$ cat config.mk
export PLATFORM = ihp-sg13g2
export DESIGN_NAME = corevx_ifetch_port
export DESIGN_NICKNAME = d
export VERILOG_FILES = /design/src/rtl/corevx_ifetch_port_pkg.sv /design/src/rtl/corevx_ifetch_linebuf.sv /design/src/rtl/corevx_ifetch_port.sv
export SDC_FILE = /design/constraint.sdc
export NUM_CORES = 1
export LEC_CHECK = 0
export CORE_ASPECT_RATIO = 0.7
export CORE_UTILIZATION = 55
export CTS_CLUSTER_DIAMETER = 40
export DETAILED_ROUTE_END_ITERATION = 16
export DONT_BUFFER_PORTS = 1
export PLACE_DENSITY = 0.75
export SYNTH_ARGS = -nofsm -noshare
export SYNTH_HDL_FRONTEND = slang
export SYNTH_SLANG_ARGS = --single-unit
$ cat constraint.sdc
create_clock -name clk -period 2.5 [get_ports clk]
set_clock_uncertainty 0.2 [all_clocks]
set_input_delay 0.25 -clock clk [delete_from_list [all_inputs] [get_ports clk]]
set_output_delay 0.25 -clock clk [all_outputs]
set_load 0.01 [all_outputs]
$ cat src/rtl/corevx_ifetch_port_pkg.sv
// corevx_ifetch_port_pkg: cache command/response codes and local types for the instruction fetch port.
package corevx_ifetch_port_pkg;
    localparam logic [3:0] CACHE_CMD_NONE       = 4'd0;
    localparam logic [3:0] CACHE_CMD_EXECUTE    = 4'd1;
    localparam logic [3:0] CACHE_CMD_FLUSH_ALL  = 4'd2;
    localparam logic [3:0] CACHE_RESPONSE_IDLE        = 4'd0;
    localparam logic [3:0] CACHE_RESPONSE_WAIT        = 4'd1;
    localparam logic [3:0] CACHE_RESPONSE_DONE        = 4'd2;
    localparam logic [3:0] CACHE_RESPONSE_MISSALIGNED = 4'd3;
    localparam logic [3:0] CACHE_RESPONSE_ACCESSFAULT = 4'd4;
    localparam logic [3:0] CACHE_RESPONSE_PAGEFAULT   = 4'd5;

    typedef enum logic [1:0] {ST_INIT, ST_IDLE, ST_REFILL} state_t;

    // Unsigned offset test covers both the below-base and above-top cases.
    function automatic logic in_region(input logic [31:0] addr, input logic [31:0] base, input logic [31:0] size);
        return (addr - base) < size;
    endfunction
endpackage

$ cat src/rtl/corevx_ifetch_linebuf.sv
// corevx_ifetch_linebuf: single-line buffer with tag, valid bit, beat-indexed write and combinational read.
module corevx_ifetch_linebuf #(
    parameter int LINE_WORDS = 4,
    parameter int TW = 28
) (
    input  logic                          clk,
    input  logic                          rst,
    input  logic                          clear,
    input  logic                          set_valid,
    input  logic                          tag_load,
    input  logic [TW-1:0]                 tag_in,
    input  logic                          wr_en,
    input  logic [$clog2(LINE_WORDS)-1:0] wr_idx,
    input  logic [31:0]                   wr_data,
    input  logic [$clog2(LINE_WORDS)-1:0] rd_idx,
    output logic [31:0]                   rd_data,
    output logic [TW-1:0]                 tag,
    output logic                          valid
);
    logic [31:0] words [LINE_WORDS];

    always_ff @(posedge clk or posedge rst) begin
        if (rst) begin
            tag   <= '0;
            valid <= 1'b0;
        end else begin
            valid <= clear ? 1'b0 : set_valid ? 1'b1 : valid;
            if (tag_load) tag <= tag_in;
        end
    end

    always_ff @(posedge clk) begin
        if (wr_en) words[wr_idx] <= wr_data;
    end

    assign rd_data = words[rd_idx];
endmodule

$ cat src/rtl/corevx_ifetch_port.sv
// corevx_ifetch_port: instruction-side cache command responder backed by a one-line buffer
// refilled over a word-burst memory bus.
module corevx_ifetch_port
    import corevx_ifetch_port_pkg::*;
#(
    parameter int          LINE_WORDS = 4,
    parameter logic [31:0] MEM_BASE   = 32'h0000_0000,
    parameter logic [31:0] MEM_SIZE   = 32'h0001_0000
) (
    input  logic        clk,
    input  logic        rst,
    input  logic [3:0]  c_cmd,
    input  logic [31:0] c_address,
    output logic [3:0]  c_response,
    output logic [31:0] c_load_data,
    output logic        c_reset_done,
    output logic        m_req,
    output logic [31:0] m_addr,
    input  logic        m_rvalid,
    input  logic [31:0] m_rdata,
    input  logic        m_rerr,
    input  logic        m_rlast
);
    localparam int OW = $clog2(LINE_WORDS);
    localparam int LB = OW + 2;
    localparam int TW = 32 - LB;

    state_t        state;
    logic [OW-1:0] cnt;
    logic          err;
    logic [TW-1:0] tag;
    logic          valid;
    logic [31:0]   rd_data;
    logic          is_exec, is_flush, misal, oor, hit, miss, last, err_now, same;

    always_comb begin
        is_exec  = c_cmd == CACHE_CMD_EXECUTE;
        is_flush = c_cmd == CACHE_CMD_FLUSH_ALL;
        misal    = c_address[1:0] != 2'b00;
        oor      = !in_region(c_address, MEM_BASE, MEM_SIZE);
        hit      = valid && tag == c_address[31:LB];
        miss     = state == ST_IDLE && is_exec && !misal && !oor && !hit;
        last     = state == ST_REFILL && m_rvalid && m_rlast;
        err_now  = err || m_rerr;
        same     = c_address[31:LB] == m_addr[31:LB];
    end

    corevx_ifetch_linebuf #(.LINE_WORDS(LINE_WORDS), .TW(TW)) u_linebuf (
        .clk       (clk),
        .rst       (rst),
        .clear     (miss || (state == ST_IDLE && is_flush)),
        .set_valid (last && !err_now),
        .tag_load  (miss),
        .tag_in    (c_address[31:LB]),
        .wr_en     (state == ST_REFILL && m_rvalid),
        .wr_idx    (cnt),
        .wr_data   (m_rdata),
        .rd_idx    (c_address[LB-1:2]),
        .rd_data   (rd_data),
        .tag       (tag),
        .valid     (valid)
    );

    always_ff @(posedge clk or posedge rst) begin
        if (rst) begin
            state        <= ST_INIT;
            c_response   <= CACHE_RESPONSE_IDLE;
            c_load_data  <= '0;
            c_reset_done <= 1'b0;
            m_req        <= 1'b0;
            m_addr       <= '0;
            cnt          <= '0;
            err          <= 1'b0;
        end else begin
            case (state)
                ST_INIT: begin
                    state        <= ST_IDLE;
                    c_reset_done <= 1'b1;
                    c_response   <= CACHE_RESPONSE_IDLE;
                end
                ST_IDLE: begin
                    c_response <= !is_exec ? (is_flush ? CACHE_RESPONSE_DONE : CACHE_RESPONSE_IDLE) :
                                  misal ? CACHE_RESPONSE_MISSALIGNED :
                                  oor ? CACHE_RESPONSE_ACCESSFAULT :
                                  hit ? CACHE_RESPONSE_DONE : CACHE_RESPONSE_WAIT;
                    if (is_exec && !misal && !oor && hit) c_load_data <= rd_data;
                    if (miss) begin
                        state  <= ST_REFILL;
                        m_req  <= 1'b1;
                        m_addr <= {c_address[31:LB], {LB{1'b0}}};
                        cnt    <= '0;
                        err    <= 1'b0;
                    end
                end
                default: begin
                    // A counter wrap before the last beat means the burst was too long.
                    if (m_rvalid) begin
                        cnt <= cnt + 1'b1;
                        if (m_rerr || (&cnt && !m_rlast)) err <= 1'b1;
                    end
                    c_response <= CACHE_RESPONSE_WAIT;
                    if (last) begin
                        state      <= ST_IDLE;
                        m_req      <= 1'b0;
                        c_response <= !is_exec ? (is_flush ? CACHE_RESPONSE_WAIT : CACHE_RESPONSE_IDLE) :
                                      !same ? CACHE_RESPONSE_WAIT :
                                      err_now ? CACHE_RESPONSE_ACCESSFAULT : CACHE_RESPONSE_DONE;
                        if (is_exec && same && !err_now)
                            c_load_data <= (c_address[LB-1:2] == cnt) ? m_rdata : rd_data;
                    end
                end
            endcase
        end
    end
endmodule

==> results.py, run 1 <==
metrics = {
    "worst_hold_path": {
        "hold_class": "input pin to flip-flop",
    },
    "grt": {
        "grt_overflow": 0,
        "grt_first_pass_wirelength_mm": 46.4,
        "track_usage_pct": 9.17,
        "grt_max_degree": 34,
        "antenna_found_initial": 0,
        "grt_pass1_vias": 6058,
    },
    "routing": {
        "viasPerCell": 6.34,
        "wl_metal2_mm": 16.3,
        "num_vias": 5455,
        "drt_pass1_iterations": 4,
        "post_drt_wl_per_cell_um": 34.8,
        "drt_iter0_drc": 196,
        "antenna_left": 0,
        "wl_mm": 30.0,
        "wl_metal3_mm": 13.1,
        "wl_metal4_um": 531,
        "drc": 0,
    },
    "logic_synthesis": {
        "yosysWarningCount": 1,
        "synth_top_flop_cell": "dfrbpq_1",
        "syn_inst": 615,
        "synth.top_cell.area_share_pct": 58.6,
        "yosysMostFrequentCell": "mux2_1",
        "syn_avg_cell_area_um2": 27.1,
        "synthTopCellsByArea": "dfrbpq_1 (59%), mux2_1 (22%), mux4_1 (7.3%)",
        "synth-seq-cells": 199,
        "syn_area_um2": 16600,
        "synth_area_leader_cell": "dfrbpq_1",
        "synthTopCellsByCount": "mux2_1 (204), dfrbpq_1 (199), mux4_1 (32)",
        "synth_cell_type_count": 33,
        "yosysSeqAreaShare_pct": 58.6,
    },
    "pwr": {
        "irDropWorstVdd_v": 0.00376,
        "seq_power_share_pct": 58.5,
        "comb_power_share_pct": 2.5,
        "power_density_nw_per_um2": 371,
        "p_sw_mw": 1.04,
        "power.share.clock_pct": 39.0,
        "p_int_mw": 6.32,
        "sw_frac_of_total_pct": 14.2,
        "p_leak_nw": 777,
    },
    "clock_tree": {
        "clkTransAtPathRegs_ps": 30,
        "cts_sinks": 199,
        "clockRootBuffer": "buf_8",
        "cts_buffers": 49,
        "worstSkewPairLatency_ps": 370,
        "cts_tree": "done",
        "htree_levels": 5,
        "cts_buffer_depth": 3,
    },
    "timing": {
        "tns_ps": 0,
        "whs_ps": -1.30,
        "drv_fanout": 1,
        "fmax_ghz": 0.455,
        "hold_viol": 1,
        "drv_slew": 0,
        "rsz0062_at_grt": "false",
        "min_period_over_period_pct": 87.8,
        "slew_headroom_pct": 85.0,
        "period_minus_slack_ps": 2200,
        "setup_viol": 0,
        "worst_pin_slew_ps": 377,
    },
    "setup_path": {
        "cp-start-kind": "flip-flop",
        "cp_max_fo": 8,
        "cp_slowest_stage_delay_ps": 320,
        "cp_cell_sequence": "xor2_1 > nor4_1 > nand3_1 > or4_1 > o21ai_1 > buf_1 > buf_1 > mux2_1",
        "slowest_stage": "or4_1",
        "critPathBufInv": 2,
        "arrival_ps": 2250,
        "cp_common_cell": "buf_1",
        "worstSetupPathType": "flip-flop to flip-flop",
        "end_kind": "flip-flop",
        "cp.required_ps": 2550,
        "crit_family": "simple AND/OR/NAND/NOR gates",
    },
    "placement": {
        "post_dp_cell_area_um2": 17400,
        "gp_congestion": 0.470,
        "dp_hpwl_mm": 21.4,
        "port_buffers": 0,
        "placed_cells": 747,
    },
    "layout": {
        "finalNonFillerCells": 861,
        "n_antenna_cell": 0,
        "drive_gt1_share_pct": 7.32,
        "fill_cells": 1250,
        "final_area_um2": 19800,
        "syn2layout_area_growth_pct": 19.2,
        "nNetsFinal": 929,
    },
    "die": {
        "die_h_um": 181,
        "initial_core_util_pct": 55.9,
        "placeableCoreArea_um2": 29800,
        "io_pins": 143,
        "die_w_um": 243,
        "dieArea_um2": 43800,
        "tapCellCount": 0,
        "num_rows": 38,
    },
    "run_status": {
        "violations": "negative hold slack, max-fanout violations",
        "outcome": "finished with violations",
    },
    "run": {
        "maxCapViolCount": 0,
    },
}
per-stage QoR:
| step | power [mW] | utilization (%) | setup slack, ps |
|---|---|---|---|
| floorplan | 4.46 | - | 604 |
| global placement | 4.45 | 58.3 | 370 |
| detailed placement | 4.45 | 58.3 | 364 |
| CTS | 7.39 | 66.6 | 347 |
| global route | 7.55 | 66.6 | 181 |
| finish | 7.36 | 66.6 | 304 |
power groups by stage:
stage,Combinational [mW],Clock [mW],Sequential [mW]
2_1_floorplan,0.117,0,4.35
3_3_place_gp,0.107,0,4.34
3_5_place_dp,0.109,0,4.34
4_1_cts,0.182,2.90,4.30
5_1_grt,0.200,3.05,4.30
6_report,0.183,2.87,4.30
metal layers:
layer / track usage, % / share of wire, % / vias to the layer above
Metal1: - / - / 2773
Metal2: 22.8 / 54 / 2593
Metal3: 14.5 / 44 / 89
Metal4: 0.0883 / 1.8 / 0
Metal5: 0 / 0 / -
sequential cells by signal (all words and copies together), names as in the netlist, 2 cells and up:
name             flops
u_linebuf.tag       25
c_response           3
m_addr               3
state                2
cnt                  2
u_linebuf.words    128
c_load_data         32
cell type report:
| type | count | area (um2) | share of cell area (%) |
|---|---|---|---|
| sequential | 199 | 9750 | 49.1 |
| multi-input combinational | 359 | 6240 | 31.4 |
| clock buffer | 49 | 1500 | 7.58 |
| timing repair buffer | 101 | 1270 | 6.40 |
| tie | 133 | 965 | 4.87 |
| inverter | 13 | 76.2 | 0.384 |
| clock inverter | 7 | 38.1 | 0.192 |
worst register-to-register path, stage by stage (launching register included):
cell and delay, ps:
dfrbpq_1 220, xor2_1 130, nor4_1 230, nand3_1 170, or4_1 320, o21ai_1 180
buf_1 210, buf_1 210, mux2_1 200
final timing paths:
path / end / from / slack, ps / cells past startpoint
max: u_linebuf.tag[7] / u_linebuf.tag[23] / 300 / 8
min: c_load_data[8] / c_address[3] / -1 / 3
max reg2reg: u_linebuf.tag[7] / u_linebuf.tag[23] / 300 / 8
min reg2reg: u_linebuf.words[1][16] / u_linebuf.words[1][16] / 120 / 1
max in group asynchronous: c_load_data[6] / rst / 1260 / 4
min in group asynchronous: u_linebuf.tag[12] / rst / 300 / 2
placed cells by master (no fill, tap or decap), drive strengths merged, types with 4 or more instances in the layout:
cell type | netlist | layout
mux4 | 32 | 32
nand3 | 4 | 4
nor2 | 9 | 9
dfrbpq | 199 | 199
o21ai | 7 | 7
mux2 | 204 | 204
tielo | 1 | 5
inv | 13 | 20
xnor2 | 9 | 9
nor2b | 7 | 7
dlygate4sd3 | 0 | 58
nor3 | 5 | 5
nor4 | 11 | 11
nand4 | 6 | 6
a21oi | 6 | 6
and2 | 21 | 21
xor2 | 15 | 15
tiehi | 1 | 128
a21o | 5 | 5
buf | 42 | 92
nand2 | 9 | 9
kinds of logic (layout without fill, tap and decap cells):
| logic type | count (synthesis) | in the layout | share of synthesized area [%] |
|---|---|---|---|
| muxes | 236 | 236 | 29.6 |
| DFF | 199 | 199 | 58.6 |
| and+or+nand+nor | 78 | 78 | 4.49 |
| buffers and inverters | 55 | 170 | 3.83 |
| xor gates and xnor gates | 24 | 24 | 2.09 |
| AOI/OAI and AO/OA | 21 | 21 | 1.33 |
| other | 2 | 133 | 0.0872 |
repair_timing:
item / 4_1_cts / 5_1_grt
hold buffers: 58 / 0
endpoints found under the hold margin: 182 / 0
resized for setup: 0 / 0
setup buffers: 0 / 0
Power figures use the tool's default switching activity.
==> inputs of run 2 (changes only) <==
PLACE_DENSITY = 0.74   (was 0.75)
SYNTH_HIERARCHICAL = 1   (was not set)
==> results.py, run 2 <==
metrics = {
    "logic_synthesis": {
        "syn_inst": 699,
        "syn_area_um2": 19000,
        "synth.top_cell.area_share_pct": 58.5,
        "synth_cell_type_count": 35,
        "synth_area_leader_cell": "dfrbpq_1",
        "yosysSeqAreaShare_pct": 58.5,
        "synth_top_flop_cell": "dfrbpq_1",
        "synth-seq-cells": 227,
        "syn_avg_cell_area_um2": 27.2,
        "synthTopCellsByCount": "mux2_1 (228), dfrbpq_1 (227), xor2_1 (49)",
        "yosysMostFrequentCell": "mux2_1",
        "yosysWarningCount": 4,
        "synthTopCellsByArea": "dfrbpq_1 (59%), mux2_1 (22%), mux4_1 (6.4%)",
    },
    "timing": {
        "hold_viol": 0,
        "rsz0062_at_grt": "false",
        "fmax_ghz": 0.458,
        "worst_pin_slew_ps": 551,
        "setup_viol": 0,
        "whs_ps": 48.8,
        "tns_ps": 0,
        "period_minus_slack_ps": 2190,
        "drv_slew": 0,
        "min_period_over_period_pct": 87.4,
        "slew_headroom_pct": 78.0,
        "drv_fanout": 0,
    },
    "routing": {
        "drt_iter0_drc": 263,
        "post_drt_wl_per_cell_um": 35.6,
        "viasPerCell": 6.31,
        "drt_pass1_iterations": 4,
        "drc": 0,
        "num_vias": 6185,
        "wl_mm": 34.9,
        "antenna_left": 0,
    },
    "setup_path": {
        "worstSetupPathType": "flip-flop to flip-flop",
        "cp_max_fo": 8,
        "cp-start-kind": "flip-flop",
        "end_kind": "flip-flop",
        "arrival_ps": 2160,
        "reg2reg_slack_ps": 310,
        "cp.required_ps": 2470,
        "worstReg2RegStart": "m_addr[11]",
        "rr_endpoint": "c_load_data[6]",
        "reg2regPathDepth": 8,
    },
    "grt": {
        "track_usage_pct": 9.34,
        "grt_first_pass_wirelength_mm": 53.1,
        "grt_pass1_vias": 6935,
        "busiest_layer": "Metal2",
        "grtUsagemetal4_pct": 0.0885,
        "grt_overflow": 0,
        "globalRoutemetal2Util_pct": 22.5,
        "grt_max_degree": 34,
        "antenna_found_initial": 0,
        "grtUsagemetal3_pct": 15.5,
    },
    "layout": {
        "drive_gt1_share_pct": 9.49,
        "n_antenna_cell": 0,
        "finalNonFillerCells": 980,
        "layout_commonest_cell": "mux2_1",
        "nNetsFinal": 1030,
        "fill_cells": 1320,
        "top_regs": "u_linebuf/words (128), c_load_data (32)",
        "largest_register_ff_count": 128,
        "regMostFlops": "u_linebuf/words",
        "mostFrequentLayoutCells": "mux2_1 (228), dfrbpq_1 (227), tiehi (128), dlygate4sd3_1 (66), xor2_1 (49)",
        "final_area_um2": 23200,
        "syn2layout_area_growth_pct": 22.2,
    },
    "die": {
        "placeableCoreArea_um2": 33500,
        "die_w_um": 257,
        "num_rows": 40,
        "tapCellCount": 0,
        "die_h_um": 190,
        "io_pins": 143,
        "dieArea_um2": 49000,
        "initial_core_util_pct": 56.6,
    },
    "clock_tree": {
        "cts_sinks": 227,
        "cts_resized": 0,
        "cts_buffers": 44,
        "cts_buffer_depth": 3,
        "clockRootBuffer": "buf_8",
        "clkTransAtPathRegs_ps": 30,
        "htree_levels": 3,
        "worstSkewPairLatency_ps": 290,
        "cts_tree": "done",
    },
    "worst_hold_path": {
        "hold_class": "input pin to async pin",
    },
    "run_status": {
        "outcome": "finished, final reports clean",
    },
    "run": {
        "maxCapViolCount": 0,
    },
    "pwr": {
        "irDropWorstVdd_v": 0.00938,
        "power_mw": 9.20,
        "power_density_nw_per_um2": 396,
        "p_leak_nw": 849,
    },
    "placement": {
        "gp_congestion": 0.474,
        "placed_cells": 845,
        "dp_hpwl_mm": 24.5,
        "post_dp_cell_area_um2": 19800,
        "port_buffers": 0,
    },
}
[run 2: logic make-up after synthesis]
family / Yosys count / synth area share, %
DFF: 227 / 58.5
muxes: 264 / 28.6
buffers and inverters: 52 / 3.45
xor gates and xnor gates: 57 / 4.36
other: 2 / 0.0764
AOI/OAI and AO/OA: 10 / 0.573
and+or+nand+nor: 87 / 4.38
[run 2: layer usage]
metal / part of all wire, % / routed length (um)
Metal5: 0.020 / 7
Metal4: 1.2 / 426
Metal3: 45 / 15700
Metal2: 54 / 18800
[run 2: worst max-delay path by stage]
stage	startpoint	to	slack, ps	cells past startpoint
6_report	m_addr[11]	c_load_data[6]	310	8
3_5_place_dp	c_address[13]	c_load_data[4]	350	8
2_1_floorplan	rst	c_load_data[0]	620	1
4_1_cts	m_addr[12]	c_load_data[4]	370	8
3_3_place_gp	c_address[31]	u_linebuf/tag[3]	400	7
5_1_grt	m_addr[8]	c_load_data[6]	170	8
[run 2: per-stage QoR]
stage	utilization, %	worst slack (ps)
2_1_floorplan	-	621
3_3_place_gp	59.1	402
3_5_place_dp	59.1	354
4_1_cts	69.2	366
5_1_grt	69.2	168
6_report	69.2	314
[run 2: worst max-delay path, cell delays in order, from the launching register on]
cell and delay, ps:
dfrbpq_1 240, xor2_1 140, nor4_1 200, nand4_1 220, nor3_1 320, a22oi_1 150, buf_2 190, buf_1 220
mux2_1 180
[run 2: what timing repair did]
| item | in CTS | in global routing |
|---|---|---|
| setup buffers | 0 | 0 |
| endpoints found under the hold margin | 207 | 0 |
| hold buffers | 66 | 0 |
[run 2: layout make-up]
class / instances / area [um2] / share of cell area, %
clock buffers: 56 / 2210 / 9.54
clock inverters: 13 / 94.3 / 0.407
repair buffers: 122 / 1530 / 6.61
flip-flops and latches: 227 / 11100 / 47.9
tie cells: 133 / 965 / 4.16
inverters: 11 / 72.6 / 0.313
multi-input cells: 418 / 7200 / 31.0
[run 2: where the power goes]
| group | internal, mW | switching [mW] |
|---|---|---|
| sequential | 4.92 | 0.000618 |
| combinational | 0.127 | 0.0932 |
| clock | 2.84 | 1.22 |
==> inputs of run 3 (changes only) <==
ABC_AREA = 1   (was not set)
CTS_CLUSTER_SIZE = 4   (was not set)
PLACE_DENSITY = 0.73   (was 0.74)
==> results.py, run 3 <==
metrics = {
    "run_status": {
        "outcome": "finished with violations",
        "violations": "max-fanout violations",
    },
    "routing": {
        "drt_iter0_drc": 482,
        "wl_metal3_mm": 23.8,
        "post_drt_wl_per_cell_um": 27.0,
        "viasPerCell": 5.68,
        "drt_pass1_iterations": 6,
        "wl_mm": 49.2,
        "drc": 0,
        "wl_metal2_mm": 23.4,
        "top_layer": "Metal5",
        "wl_metal4_mm": 1.96,
        "num_vias": 10400,
        "antenna_left": 0,
    },
    "clock_tree": {
        "cts_sinks": 227,
        "cts_buffers": 75,
        "cts_resized": 0,
        "clockRootBuffer": "buf_8",
        "cts_tree": "done",
        "cts_buffer_depth": 3,
        "worstSkewPairLatency_ps": 390,
        "clkTransAtPathRegs_ps": 20,
        "htree_levels": 4,
    },
    "logic_synthesis": {
        "yosysSeqAreaShare_pct": 48.6,
        "synth-seq-cells": 227,
        "syn_inst": 1501,
        "yosysWarningCount": 4,
        "synth_cell_type_count": 34,
        "synthTopCellsByArea": "dfrbpq_1 (49%), nand2_1 (15%), nand2_2 (6.1%)",
        "synth.top_cell.area_share_pct": 48.6,
        "yosysMostFrequentCell": "nand2_1",
        "syn_area_um2": 22900,
        "synthTopCellsByCount": "nand2_1 (479), dfrbpq_1 (227), nand2_2 (129)",
        "synth_area_leader_cell": "dfrbpq_1",
        "syn_avg_cell_area_um2": 15.2,
        "synth_top_flop_cell": "dfrbpq_1",
    },
    "run": {
        "maxCapViolCount": 0,
    },
    "layout": {
        "mostFrequentLayoutCells": "nand2_1 (479), dfrbpq_1 (227), nand2_2 (129), tiehi (128), buf_1 (110)",
        "top_regs": "u_linebuf/words (128), c_load_data (32)",
        "layout_commonest_cell": "nand2_1",
        "syn2layout_area_growth_pct": 23.8,
        "largest_register_ff_count": 128,
        "nNetsFinal": 1890,
        "regMostFlops": "u_linebuf/words",
        "n_antenna_cell": 0,
        "drive_gt1_share_pct": 16.0,
    },
    "timing": {
        "rsz0062_at_grt": "false",
        "tns_ps": 0,
        "slew_headroom_pct": 79.4,
        "hold_viol": 0,
        "fmax_ghz": 0.416,
        "period_minus_slack_ps": 2400,
        "drv_slew": 0,
        "drv_fanout": 1,
        "min_period_over_period_pct": 96.1,
        "setup_slack_ps": 98.3,
        "worst_pin_slew_ps": 517,
        "setup_viol": 0,
    },
    "grt": {
        "antenna_found_initial": 0,
        "grt_first_pass_wirelength_mm": 75.1,
        "grt_max_degree": 67,
        "track_usage_pct": 11.2,
        "grt_pass1_vias": 10700,
        "grt_overflow": 0,
    },
    "pwr": {
        "irDropWorstVdd_v": 0.0123,
        "seq_power_share_pct": 41.8,
        "power.share.clock_pct": 53.5,
        "sw_frac_of_total_pct": 16.5,
        "p_leak_nw": 992,
        "p_sw_mw": 1.93,
        "comb_power_share_pct": 4.7,
        "p_int_mw": 9.80,
        "power_density_nw_per_um2": 414,
    },
    "setup_path": {
        "arrival_ps": 2470,
        "cp.required_ps": 2570,
        "cp_max_fo": 8,
        "end_kind": "flip-flop",
        "worstSetupPathType": "input pin to flip-flop",
        "cp-endpoint": "m_addr[15]",
        "reg2regPathDepth": 11,
        "reg2reg_slack_ps": 440,
        "crit_path_start": "c_cmd[3]",
        "rr_endpoint": "c_load_data[10]",
        "worstReg2RegStart": "m_addr[9]",
        "cp-start-kind": "input pin",
    },
    "die": {
        "io_pins": 143,
        "dieArea_um2": 57300,
        "num_rows": 44,
        "die_w_um": 279,
        "tapCellCount": 0,
        "initial_core_util_pct": 56.5,
        "placeableCoreArea_um2": 40500,
        "die_h_um": 206,
    },
    "placement": {
        "dp_hpwl_mm": 35.0,
        "gp_congestion": 0.501,
        "place_ws_ps": 444,
        "port_buffers": 0,
    },
    "worst_hold_path": {
        "hold_class": "input pin to async pin",
    },
}
run 3: cell types whose count changed in the layout (fill, tap and decap cells not counted), moves of 75 or more:
cell | before | now
mux2_1 | 228 | 29
nand2_1 | 9 | 479
nand2_2 | 0 | 129
nand3_1 | 4 | 109
nor2_1 | 14 | 103
nor2b_1 | 3 | 78
run 3: area by class of cell:
type	count	area (um2)
clock buffer	81	3650
clock inverter	5	27.2
fill	1802	12200
inverter	65	421
multi-input combinational	1120	9990
sequential	227	11100
tie	133	965
timing repair buffer	195	2150
run 3: worst max-delay path, stage by stage:
cell and delay, ps:
dlygate4sd3_1 390, nor3_2 170, dlygate4sd3_1 480, nand2_2 80
nor2b_2 80, nand3_1 280, buf_1 240, buf_1 180
buf_1 160, mux2_1 150
run 3: what timing repair did:
action                                 CTS  global route
hold buffers                            76             0
endpoints found under the hold margin  212             0
setup buffers                            0             0
setup endpoints to repair                0             0
run 3: cell families (layout without fill, tap and decap cells):
| group | count (synthesis) | in the layout | synth area share [%] |
|---|---|---|---|
| AND/OR/NAND/NOR | 998 | 998 | 37.1 |
| buffers and inverters | 152 | 346 | 7.66 |
| XOR/XNOR | 18 | 18 | 1.14 |
| flip-flops | 227 | 227 | 48.6 |
| other | 2 | 133 | 0.0635 |
| AO/OA/AOI/OAI | 75 | 75 | 3.09 |
| multiplexers | 29 | 29 | 2.30 |
run 3: stage by stage:
step	hold slack (ps)	instance area (um2)	total power [mW]	cells	util, %
after floorplan	65.5	23800	5.30	1632	-
after global placement	75.4	23400	5.37	1664	57.8
after global routing	28.6	28300	12.0	1826	70.0
after CTS	14.3	28300	11.7	1826	70.0
after detailed placement	79.4	23400	5.37	1664	57.8
final	27.4	28300	11.7	1826	70.0
run 3: power groups by stage:
stage / clock [mW] / sequential, mW / combinational (mW)
after floorplan: 0 / 4.94 / 0.360
after global placement: 0 / 4.94 / 0.428
after detailed placement: 0 / 4.94 / 0.432
after CTS: 6.28 / 4.91 / 0.539
after global routing: 6.46 / 4.91 / 0.597
final: 6.27 / 4.91 / 0.549
run 3: per-layer routing:
metal | vias up | global-route usage [%]
Metal5 | - | 0
Metal2 | 4702 | 25.2
Metal4 | 6 | 0.249
Metal1 | 5369 | -
Metal3 | 301 | 20.0
run 3: how the worst min path moves through the flow:
stage | from | to | slack (ps) | cells after the start
final | rst | m_addr[6] | 30 | 1
after global routing | rst | m_addr[19] | 30 | 1
after CTS | c_address[29] | c_response[0] | 10 | 6
after detailed placement | u_linebuf/words[0][8] | u_linebuf/words[0][8] | 80 | 2
after global placement | u_linebuf/words[0][25] | u_linebuf/words[0][25] | 80 | 2
after floorplan | u_linebuf/words[0][0] | u_linebuf/words[0][0] | 70 | 2
